===== src/rtl/i2c_pkg.sv =====
// Shared types and sizing for the I2C register slave.
package i2c_pkg;

    localparam int REG_COUNT = 4;
    localparam int PTR_W = 2;
    localparam logic [6:0] DEF_SLAVE_ADDR = 7'h5A;

    typedef enum logic [3:0] {
        ST_IDLE,
        ST_ADDR,
        ST_ADDR_ACK,
        ST_PTR,
        ST_PTR_ACK,
        ST_WDATA,
        ST_WDATA_ACK,
        ST_RDATA,
        ST_RACK,
        ST_IGNORE
    } i2c_state_t;

endpackage


===== src/rtl/i2c_line_filter.sv =====
// Synchronises and deglitches SCL/SDA, then flags SCL edges and START/STOP.
// Filtered levels lag the pads by 2 + FILT_LEN clocks; no flow control.
module i2c_line_filter #(
    parameter int FILT_LEN = 3
) (
    input  logic clk,
    input  logic reset,
    input  logic scl,
    input  logic sda_i,
    output logic sda_f,
    output logic scl_rise,
    output logic scl_fall,
    output logic start_det,
    output logic stop_det
);

    logic [1:0]          scl_sync, sda_sync;
    logic [FILT_LEN-2:0] scl_hist, sda_hist;
    logic                scl_f, scl_prev, sda_prev;
    logic [FILT_LEN-1:0] scl_win, sda_win;

    // The newest synchronised sample plus the history form the stability window.
    assign scl_win = {scl_hist, scl_sync[1]};
    assign sda_win = {sda_hist, sda_sync[1]};

    always_ff @(posedge clk) begin
        if (!reset) begin
            scl_sync <= '1;
            sda_sync <= '1;
            scl_hist <= '1;
            sda_hist <= '1;
            scl_f    <= 1'b1;
            sda_f    <= 1'b1;
            scl_prev <= 1'b1;
            sda_prev <= 1'b1;
        end else begin
            scl_sync <= {scl_sync[0], scl};
            sda_sync <= {sda_sync[0], sda_i};
            scl_hist <= scl_win[FILT_LEN-2:0];
            sda_hist <= sda_win[FILT_LEN-2:0];
            if (&scl_win)       scl_f <= 1'b1;
            else if (~|scl_win) scl_f <= 1'b0;
            if (&sda_win)       sda_f <= 1'b1;
            else if (~|sda_win) sda_f <= 1'b0;
            scl_prev <= scl_f;
            sda_prev <= sda_f;
        end
    end

    assign scl_rise  = scl_f & ~scl_prev;
    assign scl_fall  = ~scl_f & scl_prev;
    assign start_det = scl_f & scl_prev & sda_prev & ~sda_f;
    assign stop_det  = scl_f & scl_prev & ~sda_prev & sda_f;

endmodule


===== src/rtl/i2c_slave_regs.sv =====
// I2C slave owning four 8-bit registers with pointer-addressed burst read/write.
// Writes commit one clock after the 8th SCL rise; the bus master is held off only by ACK/NACK.
module i2c_slave_regs
    import i2c_pkg::*;
#(
    parameter logic [6:0] SLAVE_ADDR = DEF_SLAVE_ADDR,
    parameter int         FILT_LEN   = 3
) (
    input  logic       clk,
    input  logic       reset,
    input  logic       scl,
    input  logic       sda_i,
    output logic       sda_oe,
    output logic [7:0] slv_reg0,
    output logic [7:0] slv_reg1,
    output logic [7:0] slv_reg2,
    output logic [7:0] slv_reg3,
    output logic       wr_strobe,
    output logic [1:0] wr_index
);

    logic sda_f, scl_rise, scl_fall, start_det, stop_det;

    i2c_line_filter #(.FILT_LEN(FILT_LEN)) u_filt (
        .clk       (clk),
        .reset     (reset),
        .scl       (scl),
        .sda_i     (sda_i),
        .sda_f     (sda_f),
        .scl_rise  (scl_rise),
        .scl_fall  (scl_fall),
        .start_det (start_det),
        .stop_det  (stop_det)
    );

    i2c_state_t       state;
    logic [7:0]       regs [REG_COUNT];
    logic [PTR_W-1:0] ptr, ptr_nxt;
    logic [6:0]       sr, tx;
    logic [2:0]       bit_cnt;
    logic [7:0]       byte_in;
    logic             rw, ack_on;

    assign byte_in = {sr, sda_f};
    assign ptr_nxt = ptr + 2'd1;

    assign slv_reg0 = regs[0];
    assign slv_reg1 = regs[1];
    assign slv_reg2 = regs[2];
    assign slv_reg3 = regs[3];

    always_ff @(posedge clk) begin
        if (!reset) begin
            state     <= ST_IDLE;
            for (int i = 0; i < REG_COUNT; i++) regs[i] <= 8'h00;
            ptr       <= '0;
            sr        <= '0;
            tx        <= '0;
            bit_cnt   <= '0;
            rw        <= 1'b0;
            ack_on    <= 1'b0;
            sda_oe    <= 1'b0;
            wr_strobe <= 1'b0;
            wr_index  <= '0;
        end else begin
            wr_strobe <= 1'b0;
            if (stop_det) begin
                state   <= ST_IDLE;
                sda_oe  <= 1'b0;
                ack_on  <= 1'b0;
                bit_cnt <= '0;
            end else if (start_det) begin
                state   <= ST_ADDR;
                sda_oe  <= 1'b0;
                ack_on  <= 1'b0;
                bit_cnt <= '0;
            end else begin
                case (state)
                    ST_ADDR, ST_PTR, ST_WDATA: begin
                        if (scl_rise) begin
                            sr      <= byte_in[6:0];
                            bit_cnt <= bit_cnt + 3'd1;
                            if (bit_cnt == 3'd7) begin
                                if (state == ST_ADDR) begin
                                    rw    <= byte_in[0];
                                    state <= (byte_in[7:1] == SLAVE_ADDR) ? ST_ADDR_ACK : ST_IGNORE;
                                end else if (state == ST_PTR) begin
                                    if (byte_in < 8'(REG_COUNT)) begin
                                        ptr   <= byte_in[PTR_W-1:0];
                                        state <= ST_PTR_ACK;
                                    end else begin
                                        state <= ST_IGNORE;
                                    end
                                end else begin
                                    regs[ptr] <= byte_in;
                                    wr_strobe <= 1'b1;
                                    wr_index  <= ptr;
                                    ptr       <= ptr_nxt;
                                    state     <= ST_WDATA_ACK;
                                end
                            end
                        end
                    end
                    // First SCL fall opens the ACK slot, the second closes it.
                    ST_ADDR_ACK, ST_PTR_ACK, ST_WDATA_ACK: begin
                        if (scl_fall) begin
                            if (!ack_on) begin
                                ack_on <= 1'b1;
                                sda_oe <= 1'b1;
                            end else begin
                                ack_on  <= 1'b0;
                                sda_oe  <= 1'b0;
                                bit_cnt <= '0;
                                if (state != ST_ADDR_ACK) begin
                                    state <= ST_WDATA;
                                end else if (rw) begin
                                    tx     <= regs[ptr][6:0];
                                    sda_oe <= ~regs[ptr][7];
                                    state  <= ST_RDATA;
                                end else begin
                                    state <= ST_PTR;
                                end
                            end
                        end
                    end
                    ST_RDATA: begin
                        if (scl_rise) begin
                            bit_cnt <= bit_cnt + 3'd1;
                        end else if (scl_fall) begin
                            if (bit_cnt == 3'd0) begin
                                sda_oe <= 1'b0;
                                state  <= ST_RACK;
                            end else begin
                                sda_oe <= ~tx[6];
                                tx     <= {tx[5:0], 1'b0};
                            end
                        end
                    end
                    ST_RACK: begin
                        if (scl_rise && sda_f) begin
                            state <= ST_IGNORE;
                        end else if (scl_fall) begin
                            ptr     <= ptr_nxt;
                            tx      <= regs[ptr_nxt][6:0];
                            sda_oe  <= ~regs[ptr_nxt][7];
                            bit_cnt <= '0;
                            state   <= ST_RDATA;
                        end
                    end
                    default: ;
                endcase
            end
        end
    end

endmodule


===== config.mk =====
export PLATFORM = ihp-sg13g2
export DESIGN_NAME = i2c_slave_regs
export DESIGN_NICKNAME = d
export VERILOG_FILES = /design/src/rtl/i2c_pkg.sv /design/src/rtl/i2c_line_filter.sv /design/src/rtl/i2c_slave_regs.sv
export SDC_FILE = /design/constraint.sdc
export NUM_CORES = 1
export LEC_CHECK = 0
export BUFFER_PORTS_ARGS = -buffer_cell sg13g2_buf_4
export CAP_MARGIN = 5
export CORE_ASPECT_RATIO = 1.1
export CORE_UTILIZATION = 50
export DETAILED_ROUTE_END_ITERATION = 16
export GPL_TIMING_DRIVEN = 0
export PLACE_DENSITY_LB_ADDON = 0.12
export SKIP_LAST_GASP = 1
export SLEW_MARGIN = 0
export SYNTH_ARGS = -nofsm -noshare
export SYNTH_HDL_FRONTEND = slang
export SYNTH_SLANG_ARGS = --single-unit

===== constraint.sdc =====
create_clock -name clk -period 1.2 [get_ports clk]
set_clock_uncertainty 0.05 [all_clocks]
set_input_delay 0.24 -clock clk [delete_from_list [all_inputs] [get_ports clk]]
set_output_delay 0.24 -clock clk [all_outputs]
set_load 0.05 [all_outputs]

===== ihp-sg13g2_excerpts/config.mk =====
# Some lines of ihp-sg13g2/config.mk
# A value set with ?= is a default, which the design's own settings replace.
export DONT_USE_CELLS += \
sg13g2_lgcp_1 \
sg13g2_sighold \
sg13g2_slgcp_1 \
sg13g2_dfrbp_2
export MIN_ROUTING_LAYER    ?= Metal2
export MAX_ROUTING_LAYER    ?= Metal5

===== ihp-sg13g2_excerpts/tech.lef =====
# Some lines of ihp-sg13g2/lef/sg13g2_tech.lef
LAYER Metal2
  TYPE ROUTING ;
  DIRECTION VERTICAL ;
  PITCH 0.48 ;
  WIDTH 0.20 ;
END Metal2
LAYER Metal3
  TYPE ROUTING ;
  DIRECTION HORIZONTAL ;
  PITCH 0.42 ;
  WIDTH 0.20 ;
END Metal3
LAYER Metal4
  TYPE ROUTING ;
  DIRECTION VERTICAL ;
  PITCH 0.48 ;
  WIDTH 0.20 ;
END Metal4
LAYER Metal5
  TYPE ROUTING ;
  DIRECTION HORIZONTAL ;
  PITCH 0.42 ;
  WIDTH 0.20 ;
END Metal5
# Some lines of ihp-sg13g2/lef/sg13g2_stdcell.lef
SITE CoreSite
  CLASS CORE ;
  SIZE 0.48 BY 3.78 ;
END CoreSite

===== ihp-sg13g2_excerpts/setRC.tcl =====
# Some lines of ihp-sg13g2/setRC.tcl
# Resistance in kohm and capacitance in pF, per um of wire. Final timing uses extracted values instead.
set_layer_rc -layer Metal2 -resistance 2.53519E-03 -capacitance 1.69121E-04
set_layer_rc -layer Metal3 -resistance 1.54329E-03 -capacitance 1.82832E-04
set_layer_rc -layer Metal4 -resistance 6.31424E-04 -capacitance 1.66454E-04
set_layer_rc -layer Metal5 -resistance 6.84051E-04 -capacitance 8.57431E-05
set_wire_rc -signal -resistance 2.07259E-03 -capacitance 1.73072E-04
set_wire_rc -clock -resistance 2.48603E-03 -capacitance 1.44812E-04

===== ihp-sg13g2_excerpts/cells.lib =====
/* Parts of the Liberty data used for synthesis and timing (excerpt, values as in the source).
   Cells: for some kinds of gate, the type with the most total area after synthesis (run 1). It also
   covers part of the worst setup path after synthesis (run 1). Delay tables are given for some arcs
   of that path. Other cells, attributes and tables are omitted. */
/* ihp-sg13g2/lib/sg13g2_stdcell_typ_1p20V_25C.lib */
library (sg13g2_stdcell_typ_1p20V_25C) {
  delay_model : table_lookup;
  capacitive_load_unit (1,pf);
  leakage_power_unit : "1pW";
  time_unit : "1ns";
  voltage_unit : "1V";
  nom_temperature : 25;
  nom_voltage : 1.2;
  operating_conditions (sg13g2_stdcell_typ_1p20V_25C) {
    process : 1;
    temperature : 25;
    voltage : 1.2;
  }
  lu_table_template (TIMING_DELAY_7x7ds1) {
    variable_1 : input_net_transition;
    variable_2 : total_output_net_capacitance;
  }
  cell (sg13g2_buf_16) {
    area : 45.36;
    pin (X) {
      direction : "output";
      function : "A";
      timing () {
        related_pin : "A";
        timing_sense : positive_unate;
        timing_type : combinational;
        cell_rise (TIMING_DELAY_7x7ds1) {
          index_1 ("0.0186, 0.0966, 0.174, 0.3294, 0.6408, 1.263, 2.5074");
          index_2 ("0.001, 0.3744, 0.624, 1.0368, 1.728, 2.88, 4.8");
          values ( \
            "0.0559696, 0.129942, 0.174003, 0.246122, 0.366899, 0.567565, 0.901839", \
            "0.09361, 0.168776, 0.212744, 0.284899, 0.405533, 0.606663, 0.940961", \
            "0.118026, 0.195208, 0.238981, 0.311206, 0.431669, 0.632459, 0.966917", \
            "0.153532, 0.234971, 0.278392, 0.350112, 0.470125, 0.670778, 1.00496", \
            "0.20233, 0.294003, 0.336776, 0.408536, 0.527923, 0.72739, 1.06152", \
            "0.267844, 0.375442, 0.419163, 0.490642, 0.60992, 0.808407, 1.14129", \
            "0.357741, 0.487835, 0.534002, 0.609052, 0.728364, 0.926306, 1.25873" \
          );
        }
      }
    }
    pin (A) {
      direction : "input";
      capacitance : 0.0170499;
    }
  }
  cell (sg13g2_dfrbpq_1) {
    area : 48.9888;
    cell_leakage_power : 510.516;
    pin (Q) {
      direction : "output";
      function : "IQ";
    }
    pin (CLK) {
      direction : "input";
      capacitance : 0.00276968;
    }
    pin (D) {
      direction : "input";
      capacitance : 0.00141962;
    }
    pin (RESET_B) {
      direction : "input";
      capacitance : 0.00508666;
    }
    ff (IQ,IQN) {
      clear : "RESET_B'";
      clocked_on : "CLK";
      next_state : "D";
    }
  }
  cell (sg13g2_mux4_1) {
    area : 38.1024;
    cell_leakage_power : 464.975;
    pin (X) {
      direction : "output";
      function : "(A0*(!S0*!S1))+(A1*(S0*!S1))+(A2*(!S0*S1))+(A3*(S0*S1))";
    }
    pin (A0) {
      direction : "input";
      capacitance : 0.0027824;
    }
    pin (A1) {
      direction : "input";
      capacitance : 0.00275974;
    }
    pin (A2) {
      direction : "input";
      capacitance : 0.00278105;
    }
    pin (A3) {
      direction : "input";
      capacitance : 0.00284281;
    }
    pin (S0) {
      direction : "input";
      capacitance : 0.00824878;
    }
    pin (S1) {
      direction : "input";
      capacitance : 0.00501805;
    }
  }
  cell (sg13g2_nand2_1) {
    area : 7.2576;
    cell_leakage_power : 81.2456;
    pin (Y) {
      direction : "output";
      function : "!(A*B)";
    }
    pin (A) {
      direction : "input";
      capacitance : 0.00288593;
    }
    pin (B) {
      direction : "input";
      capacitance : 0.00297812;
    }
  }
  cell (sg13g2_nand3b_1) {
    area : 12.7008;
    pin (Y) {
      direction : "output";
      function : "!(!A_N*B*C)";
      timing () {
        related_pin : "C";
        timing_sense : negative_unate;
        timing_type : combinational;
        cell_fall (TIMING_DELAY_7x7ds1) {
          index_1 ("0.0186, 0.0966, 0.174, 0.3294, 0.6408, 1.263, 2.5074");
          index_2 ("0.001, 0.0234, 0.039, 0.0648, 0.108, 0.18, 0.3");
          values ( \
            "0.0602347, 0.196311, 0.289526, 0.443685, 0.701302, 1.13078, 1.84671", \
            "0.0852217, 0.226951, 0.320666, 0.475036, 0.733121, 1.16292, 1.87931", \
            "0.10193, 0.253028, 0.347963, 0.502714, 0.761096, 1.19073, 1.90678", \
            "0.125252, 0.297875, 0.3982, 0.556315, 0.81563, 1.24579, 1.96327", \
            "0.156048, 0.372453, 0.48493, 0.655241, 0.923731, 1.35708, 2.07363", \
            "0.194118, 0.488339, 0.623842, 0.820704, 1.115, 1.57035, 2.29791", \
            "0.252543, 0.653643, 0.835225, 1.07949, 1.42691, 1.93549, 2.71271" \
          );
        }
      }
    }
    pin (A_N) {
      direction : "input";
      capacitance : 0.00222256;
    }
    pin (B) {
      direction : "input";
      capacitance : 0.00297309;
    }
    pin (C) {
      direction : "input";
      capacitance : 0.00298984;
    }
  }
  cell (sg13g2_o21ai_1) {
    area : 9.072;
    cell_leakage_power : 126.64;
    pin (Y) {
      direction : "output";
      function : "!((A1+A2)*B1)";
    }
    pin (A1) {
      direction : "input";
      capacitance : 0.00337155;
    }
    pin (A2) {
      direction : "input";
      capacitance : 0.0033406;
    }
    pin (B1) {
      direction : "input";
      capacitance : 0.00320963;
    }
  }
  cell (sg13g2_or4_1) {
    area : 14.5152;
    pin (X) {
      direction : "output";
      function : "(A+B+C+D)";
      timing () {
        related_pin : "C";
        timing_sense : positive_unate;
        timing_type : combinational;
        cell_fall (TIMING_DELAY_7x7ds1) {
          index_1 ("0.0186, 0.0966, 0.174, 0.3294, 0.6408, 1.263, 2.5074");
          index_2 ("0.001, 0.0234, 0.039, 0.0648, 0.108, 0.18, 0.3");
          values ( \
            "0.166238, 0.252877, 0.294672, 0.356589, 0.454799, 0.615515, 0.882243", \
            "0.191865, 0.279143, 0.320768, 0.382448, 0.481033, 0.642073, 0.908289", \
            "0.213231, 0.301363, 0.343039, 0.405562, 0.50387, 0.664672, 0.931329", \
            "0.247228, 0.338341, 0.380683, 0.443769, 0.542969, 0.704174, 0.971078", \
            "0.297217, 0.393971, 0.437515, 0.501449, 0.600507, 0.762731, 1.03029", \
            "0.365647, 0.474943, 0.520786, 0.586176, 0.686071, 0.84759, 1.11574", \
            "0.463388, 0.592386, 0.643482, 0.712625, 0.816076, 0.978397, 1.24595" \
          );
        }
      }
    }
    pin (A) {
      direction : "input";
      capacitance : 0.00258785;
    }
    pin (B) {
      direction : "input";
      capacitance : 0.00249715;
    }
    pin (C) {
      direction : "input";
      capacitance : 0.00246439;
    }
    pin (D) {
      direction : "input";
      capacitance : 0.00238229;
    }
  }
}

Word level (Yosys, flattened, before mapping)
Memory sizes are Yosys's and may differ from the RTL's. A register that Yosys moved wholly into a read port is not among the register bits.
Index checks and enable logic that the tools add are counted.

word-level totals
  output and inout port bits = 36
  word-level logic and storage cells = 173
  memories = 1
  flip-flop bits (word level) = 41
  RAM bits = 32

cells by class
  add/subtract/negate cells = 2
  eq/ne operators = 35
  bitwise operators = 19
  reduce and logical (&&, ||, !) cells = 29
  order comparisons = 1
  mux-type cells = 67

memory list
  memory  words  width  read ports  clocked after memory_dff  write ports  line                  source
  regs    4      8      6           1                         4            i2c_slave_regs.sv:37  logic [7:0] regs [REG_COUNT];

operators with widths
  cell                  count
  $mux W7               9
  $mux W4               13
  $ne A3 B3 Y1 const B  9
  $reduce_and A9 Y1     3
  $ne A2 B2 Y1 const B  13
  $mux W1               22
  $mux W3               7
  $pmux W7 S3           1
  $mux W2               10
  $reduce_and A6 Y1     3
  $eq A4 B3 Y1 const B  4
  $pmux W4 S4           1
  $reduce_or A3 Y1      5
  $not A1 Y1            12
  $reduce_and A12 Y1    1
  $pmux W3 S3           1
  $eq A4 B2 Y1 const B  2
  $lt A8 B3 Y1 const B  1
  $mux W8               1
  $reduce_or A8 Y1      1
  $and A1 B1 Y1         7
  $eq A7 B7 Y1 const B  1
  $reduce_and A7 Y1     1
  $reduce_and A3 Y1     2
  other kinds (20)      23

Logic depth before layout (Yosys ltp)
Gate-level depths: netlist (run 1).

  depth after elaboration = 12
  depth in mapped cells = 9

Hierarchy
Synthesis (run 1) repeated with hierarchy kept, for this count alone.

unflattened totals
  cell total of the unflattened synthesis = 413
  area, all modules = 7380.4 um^2

modules (own cells, without submodules)
  module           cells an instance  area each (um^2)  times used  sequential area each (um^2)
  i2c_slave_regs   374                6538.6            1           3086.3
  i2c_line_filter  39                 841.8             1           587.9

Worst setup path after synthesis (run 1)
Ideal clock, no wire load.

  path type = register -> register
  start point = register u_filt.scl_f
  end point = register with a tool-made name
  data arrival time = 1155 ps
  cell stages (with the launch flop) = 7
  buffers on the path = 1
  period minus slack after synthesis = 1335 ps
  library setup time = 130 ps
  slack = -135 ps
  cells stage by stage = dfrbpq_1 -> buf_16 -> nand3b_1 -> or4_1 -> a221oi_1 -> mux2_1 -> a21oi_1

RTL lines
  what                    line                   source
  from (decl)             i2c_line_filter.sv:19  logic scl_f, scl_prev, sda_prev;
  from (signal assigned)  i2c_line_filter.sv:32  scl_f <= 1'b1;
  from (signal assigned)  i2c_line_filter.sv:41  if (&scl_win) scl_f <= 1'b1;
  from (signal assigned)  i2c_line_filter.sv:42  else if (~|scl_win) scl_f <= 1'b0;

Final worst setup path (run 1)
  start point = register ptr[1]
  end point = register tx[2]

between the ends
  longest elaborated chain between the ends = 5

ends and longest elaborated chain
  what                    line                   source
  from (decl)             i2c_slave_regs.sv:38   logic [PTR_W-1:0] ptr, ptr_nxt;
  from (signal assigned)  i2c_slave_regs.sv:89   ptr <= byte_in[PTR_W-1:0];
  from (signal assigned)  i2c_slave_regs.sv:98   ptr <= ptr_nxt;
  from (signal assigned)  i2c_slave_regs.sv:143  ptr <= ptr_nxt;
  $add A2 B1 Y2           i2c_slave_regs.sv:45   assign ptr_nxt = ptr + 2'd1;
  $mem_v2 Z4 W8           --
  $mux W7                 i2c_slave_regs.sv:142  end else if (scl_fall) begin
  $mux W7                 i2c_slave_regs.sv:140  if (scl_rise && sda_f) begin
  $pmux W7 S3             i2c_slave_regs.sv:78   case (state)
  to (signal assigned)    i2c_slave_regs.sv:117  tx <= regs[ptr][6:0];
  to (signal assigned)    i2c_slave_regs.sv:135  tx <= {tx[5:0], 1'b0};
  to (signal assigned)    i2c_slave_regs.sv:144  tx <= regs[ptr_nxt][6:0];
  to (decl)               i2c_slave_regs.sv:39   logic [6:0] sr, tx;

No other way between the ends. The select of a mux whose other input is x is not followed.
A chain may end at the register's enable or synchronous reset.

The excerpt's cells in the synthesized netlist (run 1)
instances and area
  cell type                      count  total area (um^2)
  dfrbpq_1                       75     3674.2
  mux4_1                         16     609.6
  nand2_1                        56     406.4
  o21ai_1                        37     335.7
  buf_16                         3      136.1
  or4_1                          3      43.5
  nand3b_1                       2      25.4
  types not in the excerpt (30)  249    2630.5
  all cells                      441    7861.4

Cell delays on the worst setup path before layout (run 1)
Ideal clock, no wire load.

launch
  path type = register -> register
  launch clock arrival = 0.0000 ns

arc by arc
  cell type  timing arc  transitions   input slew (ns)  fanout  output load (pF)  cell delay (ns)  arrival at the output (ns)
  dfrbpq_1   CLK -> Q    rise -> rise  0.0000           1       0.0173            0.1948           0.1948
  buf_16     A -> X      rise -> rise  0.0798           9       0.0252            0.0904           0.2852
  nand3b_1   C -> Y      rise -> fall  0.0232           4       0.0138            0.1394           0.4246
  or4_1      C -> X      fall -> fall  0.1402           1       0.0030            0.2116           0.6362
  a221oi_1   A2 -> Y     fall -> rise  0.0429           4       0.0139            0.2430           0.8792
  mux2_1     S -> X      rise -> fall  0.2404           1       0.0030            0.2123           1.0915
  a21oi_1    A1 -> Y     fall -> rise  0.0368           2       0.0028            0.0637           1.1552

end of the path
  data arrival time = 1.1552 ns
  required time = 1.0200 ns
  slack = -0.1352 ns

==> out/results.ini, run 1 <==
[pwr]
pwr-share-seq=0.634
powerDensity_nw_per_um2=481.5
intPower_w=0.004473
power_frac_comb=0.017
worst_ir_drop_vdd_mv=5.792
power.share.clock=0.349
power.leakage_nw=368.5
swShare=0.1514
p_switching_w=0.0007980

[critical_path]
path_max_fanout=8
reg2reg_from=ptr[1]$_SDFFE_PN0P_
startpoint=ptr[1]$_SDFFE_PN0P_
setup.worst_path.class=reg2reg
cp_data_required_time_ns=1.36
crit_path_start_kind=register
endpoint_kind=register
worstPathArrival_ns=1.64

[placement]
routabilityCongestion=0.5059
dpl_cell_area_um2=9105
dp_cells=573
dp_hpwl_um=12630
io_buffers=38
pre_cts_slack_ns=-0.8140

[detailed_routing]
drt_pass1_iterations=4
drt_iter0_drc=265
drt-total-wl_um=18760
vias_per_cell=5.991
postRouteAntennaNets=0
via_count=4014
drc_errors=0
wl_per_cell_um=28.00

[sta]
finalHoldWorstSlack_ns=0.03651
clock.fmax_mhz=677.2
final.period_utilization=1.230
drv_slew=0
tightest_slew_ns=0.3654
period_minus_slack_ns=1.477
hold_violations=0
layout_setup_ws_ns=-0.2766
finalSetupViolations=56
maxSlewHeadroom=0.8543
rsz0062_at_grt=yes
drv_fanout=1

[cells_and_area]
final_cell_count_no_fill=670
nets=661
mostFrequentLayoutCells=75 x tiehi, 70 x dfrbpq_1, 67 x buf_1
layout_commonest_cell=tiehi
syn_to_final_growth_pct=39.26
fin_util=0.7156
stdcell_area_um2=10950
n_antenna_cell=0
drive_gt1_frac=0.2836

[hold_path]
hold_start=scl
min_path_type=in2reg

[logic_synthesis]
ys.flop_type=dfrbpq_1
synth-seq-cells=75
syn_area_um2=7862
ys_seq_area_frac=0.4674
yosysUniqueCellTypes=37
synthCells=441
yosysWarnings=1
syn-mean-instance-area_um2=17.83

[cts]
clockBufferDepth=2
cts_tree=done
clk_pin_slew_worst_paths_ns=0.03
clk_latency_ns=0.34
cts_sinks=75
clock-root-buffer=buf_4
h-tree-depth=4
cts_made_buffers=17

[die]
initial_core_util=0.5139
die_h_um=166.5
fp.dieW_um=154.6
num_rows=34
taps=0
dieArea_um2=25740
num_io_pins=40
core_area_um2=15300

[global_routing]
grt_max_degree=17
grtUsageTotal=0.09728
grt_pass1_wl_um=27700
first_global_vias=3875
grt_antenna_before_repair=0
grt-ovfl-total=0

[run]
maxCapViolCount=0

[outcome]
violations=fanout limit, setup timing
status=complete, but fails checks

==> worst paths after layout <==
check / slack [ns] / endpoint / cells past startpoint
max reg2reg: -0.28 / tx[2]$_SDFFE_PN0P_ / 7
min: 0.04 / u_filt.scl_sync[0]$_SDFF_PN1_ / 2
min reg2reg: 0.22 / u_filt.sda_sync[1]$_SDFF_PN1_ / 1
max: -0.28 / tx[2]$_SDFFE_PN0P_ / 7
==> metrics by stage <==
| stage | power, W | TNS, ns |
|---|---|---|
| finish | 0.005271 | -8.434 |
| global route | 0.005435 | -12.11 |
| CTS | 0.005286 | -7.336 |
| detailed placement | 0.003452 | -31.44 |
| global placement | 0.003447 | -14.30 |
| floorplan | 0.003427 | -1.748 |
==> worst max-delay path, cell delays in order (launching register included) <==
cell,delay [ns]
dfrbpq_1,0.17
buf_1,0.12
buf_4,0.16
buf_8,0.12
mux4_1,0.23
a22oi_1,0.22
and4_1,0.23
nor3_2,0.05
==> registers in the layout (all words and copies together), names as in the netlist, 2 cells and up, named ones only <==
name / flops
ptr: 2
tx: 7
regs: 32
u_filt.scl_sync: 2
u_filt.scl_hist: 2
wr_index: 2
u_filt.sda_hist: 2
state: 4
bit_cnt: 3
sr: 7
u_filt.sda_sync: 2
==> timing repair <==
action                                  4_1_cts  5_1_grt
endpoints found under the setup margin       63       62
hold buffers                                  1        0
setup buffers                                55       23
pin swaps                                    43       29
resized for setup                            82       61
endpoints found under the hold margin         1        0
==> power groups by stage <==
stage / logic [W] / clock network (W) / registers [W]
after CTS: 0.0000815 / 0.00186 / 0.00334
after floorplan: 0.0000515 / 0 / 0.00338
after detailed placement: 0.0000759 / 0 / 0.00338
after global placement: 0.0000705 / 0 / 0.00338
final: 0.0000905 / 0.00184 / 0.00334
after global routing: 0.000101 / 0.00200 / 0.00334
==> cells in the mapped netlist, types with 11 or more instances <==
master    instances  area (µm²)
a21oi_1          30       272.2
a22oi_1          11       119.3
and2_1           15       136.1
buf_1            18       130.6
buf_8            12       283.0
dfrbpq_1         75        3674
inv_1            17       92.53
mux2_1           14       254.0
mux4_1           16       609.6
nand2_1          56       406.4
nand2b_1         17       154.2
nor2_1           30       217.7
o21ai_1          37       335.7
==> per-layer routing <==
| metal | routed length (µm) | part of all wire | up-vias | GRT usage |
|---|---|---|---|---|
| Metal1 | - | - | 1989 | - |
| Metal2 | 9959 | 0.53 | 1815 | 0.2554 |
| Metal3 | 7456 | 0.40 | 210 | 0.1428 |
| Metal4 | 1341 | 0.071 | 0 | 0.003662 |
| Metal5 | 0 | 0 | - | 0 |
==> final cells by class <==
type / instances / area [µm²]
repair buffers: 129 / 1823
clock inverters: 5 / 27.22
flip-flops and latches: 75 / 3683
multi-input cells: 306 / 3660
fillers: 668 / 4351
clock buffers: 27 / 464.5
plain buffers: 36 / 653.2
inverters: 17 / 92.53
tie cells: 75 / 544.3
==> kinds of logic after synthesis <==
group	after synthesis	share of synthesized area
buffers and inverters	59	0.09624
other	1	0.0009232
AND/OR/NAND/NOR	186	0.2116
AO/OA/AOI/OAI	88	0.1103
XOR/XNOR	2	0.003693
multiplexers	30	0.1099
flip-flops	75	0.4674
(Power assumes the default switching activity.)
==> run 2: changes to the inputs <==
--- a/config.mk
+++ b/config.mk
@@ -11,7 +11,7 @@
 export CORE_UTILIZATION = 50
 export DETAILED_ROUTE_END_ITERATION = 16
 export GPL_TIMING_DRIVEN = 0
-export PLACE_DENSITY_LB_ADDON = 0.12
+export PLACE_DENSITY = 0.71
 export SKIP_LAST_GASP = 1
 export SLEW_MARGIN = 0
 export SYNTH_ARGS = -nofsm -noshare
==> constraint.sdc (replaced) <==
create_clock -name clk -period 1.6 [get_ports clk]
set_clock_uncertainty 0.05 [all_clocks]
set_input_delay 0.32 -clock clk [delete_from_list [all_inputs] [get_ports clk]]
set_output_delay 0.32 -clock clk [all_outputs]
set_load 0.05 [all_outputs]
==> run 2 against run 1 <==
  * The run ends with fanout limit unresolved
  * Hold slack improved by 0.058 ns
  * Global-route usage is 0.69 points lower
  * Clock-buffer cell count shrank 10
  * Critical path depth rose by 2
  * Combinational power is 33% lower
  * Register-to-register slack improved by 0.33 ns
  * Sequential share of layout area grew 4.1 points
==> out/results.ini, run 2 (synthesized netlist as in run 1, its figures left out) <==
[detailed_routing]
postRouteAntennaNets=0  ; unchanged
drc_errors=0  ; unchanged
dr_wl_metal4_um=918  ; -32%
wl_per_cell_um=27.31  ; -2.4%
wl_metal2_um=9174  ; -7.9%
drt_pass1_iterations=4  ; unchanged
drt_iter0_drc=241  ; -9.1%
drt-total-wl_um=16690  ; -11%
metal3WireLength_um=6559  ; -12%
vias_per_cell=5.974  ; -0.29%
via_count=3650  ; -9.1%

[critical_path]
slowest_stage=dfrbpq_2
crit_chain=buf_16 > buf_8 > nand3b_1 > buf_2 > or4_1 > a221oi_1 > buf_2 > nand4_1 > a21oi_2
max_stage_delay_ns=0.20  ; -0.03 ns
critPathTopFamily=simple AND/OR/NAND/NOR gates
endpoint_kind=register
path_buf_inv=4  ; +1
crit_top_cell=buf_2
cp_data_required_time_ns=1.75  ; +0.39 ns
worstPathArrival_ns=1.69  ; +0.05 ns
path_max_fanout=8  ; unchanged
setup.worst_path.class=reg2reg
crit_path_start_kind=register

[cells_and_area]
mostFrequentLayoutCells=75 x tiehi, 73 x dfrbpq_1, 55 x nand2_1
largest_reg_flops=32  ; unchanged
nFillCells=786  ; +18%
largest_registers=regs x32, sr x7, tx x7
fin_util=0.6376  ; -0.07804
syn_to_final_growth_pct=24.07
drive_gt1_frac=0.1948  ; -0.08882
n_antenna_cell=0  ; unchanged
largest-register=regs
layout_commonest_cell=tiehi
nets=612  ; -7.4%

[outcome]
violations=fanout limit
status=complete, but fails checks

[sta]
period_minus_slack_ns=1.543  ; +0.06632 ns
rsz0062_at_grt=no
tightest_slew_ns=0.4335  ; +0.06811 ns
layout_setup_ws_ns=0.05711  ; +0.3337 ns
drv_slew=0  ; unchanged
drv_fanout=1  ; unchanged
hold_violations=0  ; unchanged
clock.fmax_mhz=648.1  ; -4.3%
finalSetupViolations=0  ; -100%
maxSlewHeadroom=0.8271  ; -0.02716
final.period_utilization=0.9643  ; -0.2662

[die]
taps=0  ; unchanged
die_h_um=166.5  ; unchanged
fp.dieW_um=154.6  ; unchanged
initial_core_util=0.5139  ; unchanged
core_area_um2=15300  ; unchanged
dieArea_um2=25740  ; unchanged
num_rows=34  ; unchanged
num_io_pins=40  ; unchanged

[global_routing]
first_global_vias=3677  ; -5.1%
grt_max_degree=17  ; unchanged
grt-ovfl-total=0  ; unchanged
grtUsageTotal=0.09038  ; -0.006905
grt_pass1_wl_um=25870  ; -6.6%
grt_antenna_before_repair=0  ; unchanged

[cts]
ctsHoldBuffers=0  ; -1
clockBufferDepth=2  ; unchanged
clock-root-buffer=buf_4
h-tree-depth=4  ; unchanged
clk_latency_ns=0.34  ; about the same
cts_sinks=75  ; unchanged
cts_tree=done
clk_pin_slew_worst_paths_ns=0.04  ; about the same
cts_made_buffers=17  ; unchanged

[placement]
dp_hpwl_um=12450  ; -1.4%
pre_cts_slack_ns=-0.4213  ; +0.3927 ns
routabilityCongestion=0.5022  ; -0.73%
io_buffers=38  ; unchanged

[pwr]
powerDensity_nw_per_um2=393.0  ; -18%
power.leakage_nw=408.0  ; +11%
worst_ir_drop_vdd_mv=5.642  ; -2.6%

[hold_path]
min_path_type=in2reg

[run]
maxCapViolCount=0  ; unchanged

## run 2: changes by cell type in the layout (fill, tap and decap cells not counted), sizes merged
cell / delta
dlygate4sd3: -1
buf: -58
## run 2: final timing paths
check,startpoint,endpoint,slack (ns),cells past startpoint
hold / removal,scl,u_filt.scl_sync[0]$_SDFF_PN1_,0.09,2
setup reg to reg,u_filt.scl_f$_SDFFE_PP1N_,ptr[0]$_SDFFE_PN0P_,0.06,9
hold reg to reg,u_filt.scl_sync[0]$_SDFF_PN1_,u_filt.scl_sync[1]$_SDFF_PN1_,0.22,1
setup / recovery,u_filt.scl_f$_SDFFE_PP1N_,ptr[0]$_SDFFE_PN0P_,0.06,9
## run 2: cell type report
class,instances,area (µm²),share of cell area
plain buffers,42,669.5,0.06864
repair buffers,74,901.8,0.09245
multi-input cells,306,3449,0.3536
flip-flops and latches,75,3678,0.3770
clock inverters,5,27.22,0.002790
inverters,17,92.53,0.009487
tie cells,75,544.3,0.05580
clock buffers,17,391.9,0.04018
## run 2: timing repair
action,4_1_cts,5_1_grt
setup buffers,10,6
pin swaps,5,7
cloned,0,0
gates resized for setup,14,19
endpoints found under the setup margin,50,45
## run 2: power by group
group	switching, W	total, W	internal, W
Clock	0.000504	0.00127	0.000762
Combinational	0.0000478	0.0000610	0.0000131
Sequential	0.00000166	0.00251	0.00250
Total	0.000553	0.00383	0.00328
## run 2: layer usage
metal | part of all wire | global-route usage | up-vias
Metal1 | - | - | 1873
Metal2 | 0.55 | 0.2452 | 1643
Metal3 | 0.39 | 0.1280 | 131
Metal4 | 0.055 | 0.001569 | 3
Metal5 | 0.0022 | 0 | -
## run 2: worst reg2reg max path, stage by stage (launching register included)
cell and delay (ns):
dfrbpq_2 0.20, buf_16 0.07, buf_8 0.07, nand3b_1 0.16, buf_2 0.14, or4_1 0.19
a221oi_1 0.16, buf_2 0.13, nand4_1 0.14, a21oi_2 0.10
## run 2: through the flow
step,instance area [µm²],TNS (ns),cells,hold WS [ns],total power [W]
finish,9754,0,611,0.09450,0.003834
global route,9754,0,611,0.04981,0.003952
CTS,9633,-0.007034,605,0.08235,0.003859
detailed placement,9096,-8.607,573,0.2090,0.002590
global placement,8950,0,553,0.2055,0.002584
floorplan,8399,0,515,0.2026,0.002570
==> run 3: changes to the inputs <==
--- a/config.mk
+++ b/config.mk
@@ -5,7 +5,7 @@
 export SDC_FILE = /design/constraint.sdc
 export NUM_CORES = 1
 export LEC_CHECK = 0
-export BUFFER_PORTS_ARGS = -buffer_cell sg13g2_buf_4
+export BUFFER_PORTS_ARGS = -buffer_cell sg13g2_buf_2
 export CAP_MARGIN = 5
 export CORE_ASPECT_RATIO = 1.1
 export CORE_UTILIZATION = 50
==> run 3 against run 2 <==
  * The run still ends with fanout limit unresolved
  * Clock-buffer cell count unchanged
  * Sequential cell count unchanged
  * Critical path depth unchanged
  * Hold slack better by 0.0015 ns
  * Largest cell class unchanged
  * Highest routed layer is now Metal4
==> out/results.ini, run 3 (synthesized netlist as in run 1, its figures left out) <==
[pwr]
power.leakage_nw=419.0  ; +2.7%
powerDensity_nw_per_um2=400.3  ; +1.8%
fin_total_pwr_w=0.003841  ; +0.19%
worst_ir_drop_vdd_mv=3.690  ; -35%

[global_routing]
first_global_vias=3682  ; +0.14%
grt-ovfl-total=0  ; unchanged
grt_max_degree=17  ; unchanged
grtUsageTotal=0.08884  ; -0.001534
grt_pass1_wl_um=25560  ; -1.2%
grt_antenna_before_repair=0  ; unchanged

[detailed_routing]
vias_per_cell=6.145  ; +2.9%
postRouteAntennaNets=0  ; unchanged
drt_pass1_iterations=4  ; unchanged
drt_iter0_drc=281  ; +17%
via_count=3779  ; +3.5%
wl_per_cell_um=26.75  ; -2.1%
drt-total-wl_um=16450  ; -1.4%
drc_errors=0  ; unchanged

[critical_path]
cp_data_required_time_ns=1.74  ; about the same
path_buf_inv=4  ; unchanged
startpoint=u_filt.scl_f$_SDFFE_PP1N_
max_stage_delay_ns=0.20  ; about the same
setup.worst_path.class=reg2reg
critPathTopFamily=buffers and inverters
crit_chain=buf_16 > buf_4 > nand3b_1 > buf_1 > or4_1 > a221oi_1 > buf_2 > mux2_1 > a21oi_1
path_max_fanout=8  ; unchanged
slowest_stage=dfrbpq_2
crit_path_start_kind=register
reg2reg_from=u_filt.scl_f$_SDFFE_PP1N_
endpoint_kind=register
worstPathArrival_ns=1.68  ; about the same

[sta]
hold_violations=0  ; unchanged
clock.fmax_mhz=652.3  ; +0.65%
final.period_utilization=0.9581  ; -0.006182
finalHoldWorstSlack_ns=0.09597  ; +0.001467 ns
period_minus_slack_ns=1.533  ; -0.009891 ns
drv_slew=0  ; unchanged
finalSetupViolations=0  ; unchanged
drv_fanout=1  ; unchanged
tightest_slew_ns=0.4120  ; -0.02152 ns
maxSlewHeadroom=0.8357  ; +0.008581

[cts]
cts_tree=done
h-tree-depth=4  ; unchanged
clock-root-buffer=buf_4
cts_made_buffers=17  ; unchanged
clk_pin_slew_worst_paths_ns=0.03  ; about the same
clk_latency_ns=0.33  ; about the same
clockBufferDepth=2  ; unchanged
cts_sinks=75  ; unchanged
ctsHoldBuffers=0  ; unchanged

[placement]
dp_hpwl_um=12240  ; -1.7%
routabilityCongestion=0.5087  ; +1.3%
io_buffers=38  ; unchanged

[die]
core_area_um2=15300  ; unchanged
num_io_pins=40  ; unchanged
num_rows=34  ; unchanged
fp.dieW_um=154.6  ; unchanged
initial_core_util=0.5139  ; unchanged
taps=0  ; unchanged
die_h_um=166.5  ; unchanged
dieArea_um2=25740  ; unchanged

[cells_and_area]
largest-register=regs
drive_gt1_frac=0.1902  ; -0.004519
nets=616  ; +0.65%
n_antenna_cell=0  ; unchanged
syn_to_final_growth_pct=22.06
mostFrequentLayoutCells=75 x tiehi, 74 x dfrbpq_1, 55 x nand2_1
largest_registers=regs x32, sr x7, tx x7
layout_commonest_cell=tiehi
largest_reg_flops=32  ; unchanged

[hold_path]
min_path_type=in2reg
hold_start=scl

[outcome]
violations=fanout limit
status=complete, but fails checks

[run]
maxCapViolCount=0  ; unchanged

[run 3: cell count changes in the layout (fill, tap and decap cells not counted)]
cell and change:
a21oi_1 +1, dfrbpq_1 +1, nor3_1 +1, buf_1 +3, buf_8 +3, buf_4 -40
nor3_2 -1, a21oi_2 -1, dfrbpq_2 -1, buf_2 +38
[run 3: repair_timing]
item                                   CTS  global route
endpoints found under the hold margin    0             0
pin swaps                                7             7
setup endpoints to repair               50            42
setup buffers                           10            10
gates resized for setup                 17            18
cloned                                   0             0
[run 3: per-layer routing]
metal | wire, µm | GRT usage | vias to the layer above
Metal4 | 797 | 0.003139 | 0
Metal3 | 6441 | 0.1254 | 132
Metal2 | 9210 | 0.2399 | 1751
Metal5 | 0 | 0 | -
Metal1 | - | - | 1896
[run 3: path summary, 6_finish.rpt]
| kind | endpoint | slack [ns] | depth (start not counted) |
|---|---|---|---|
| worst max register to register | register | 0.07 | 9 |
| worst max-delay path | register | 0.07 | 9 |
| worst min register to register | u_filt.scl_sync[1]$_SDFF_PN1_ | 0.21 | 1 |
| worst min-delay path | u_filt.scl_sync[0]$_SDFF_PN1_ | 0.1 | 2 |
[run 3: final cells by class]
| class | instances | area, µm² |
|---|---|---|
| inverter | 17 | 92.53 |
| fill | 774 | 5703 |
| sequential | 75 | 3676 |
| multi-input combinational | 306 | 3436 |
| clock inverter | 5 | 27.22 |
| tie | 75 | 544.3 |
| clock buffer | 17 | 391.9 |
| timing repair buffer | 78 | 756.6 |
| buffer | 42 | 671.3 |
[run 3: per-stage QoR]
| stage | setup TNS, ns | area, µm² | instances | worst slack [ns] | utilization |
|---|---|---|---|---|---|
| detailed placement | -9.772 | 8889 | 573 | -0.4441 | 0.5810 |
| global placement | 0 | 8744 | 553 | 0.03263 | 0.5715 |
| floorplan | 0 | 8399 | 515 | 0.2648 | - |
| finish | 0 | 9596 | 615 | 0.06700 | 0.6273 |
| global route | -0.0002227 | 9596 | 615 | -0.0002227 | 0.6273 |
| CTS | 0 | 9439 | 605 | 0.001735 | 0.6169 |
[run 3: where the power goes]
part | internal [W] | switching (W) | total, W
sequential | 0.00250 | 0.00000163 | 0.00251
combinational | 0.0000120 | 0.0000476 | 0.0000597
clock | 0.000762 | 0.000512 | 0.00127
total | 0.00328 | 0.000562 | 0.00384
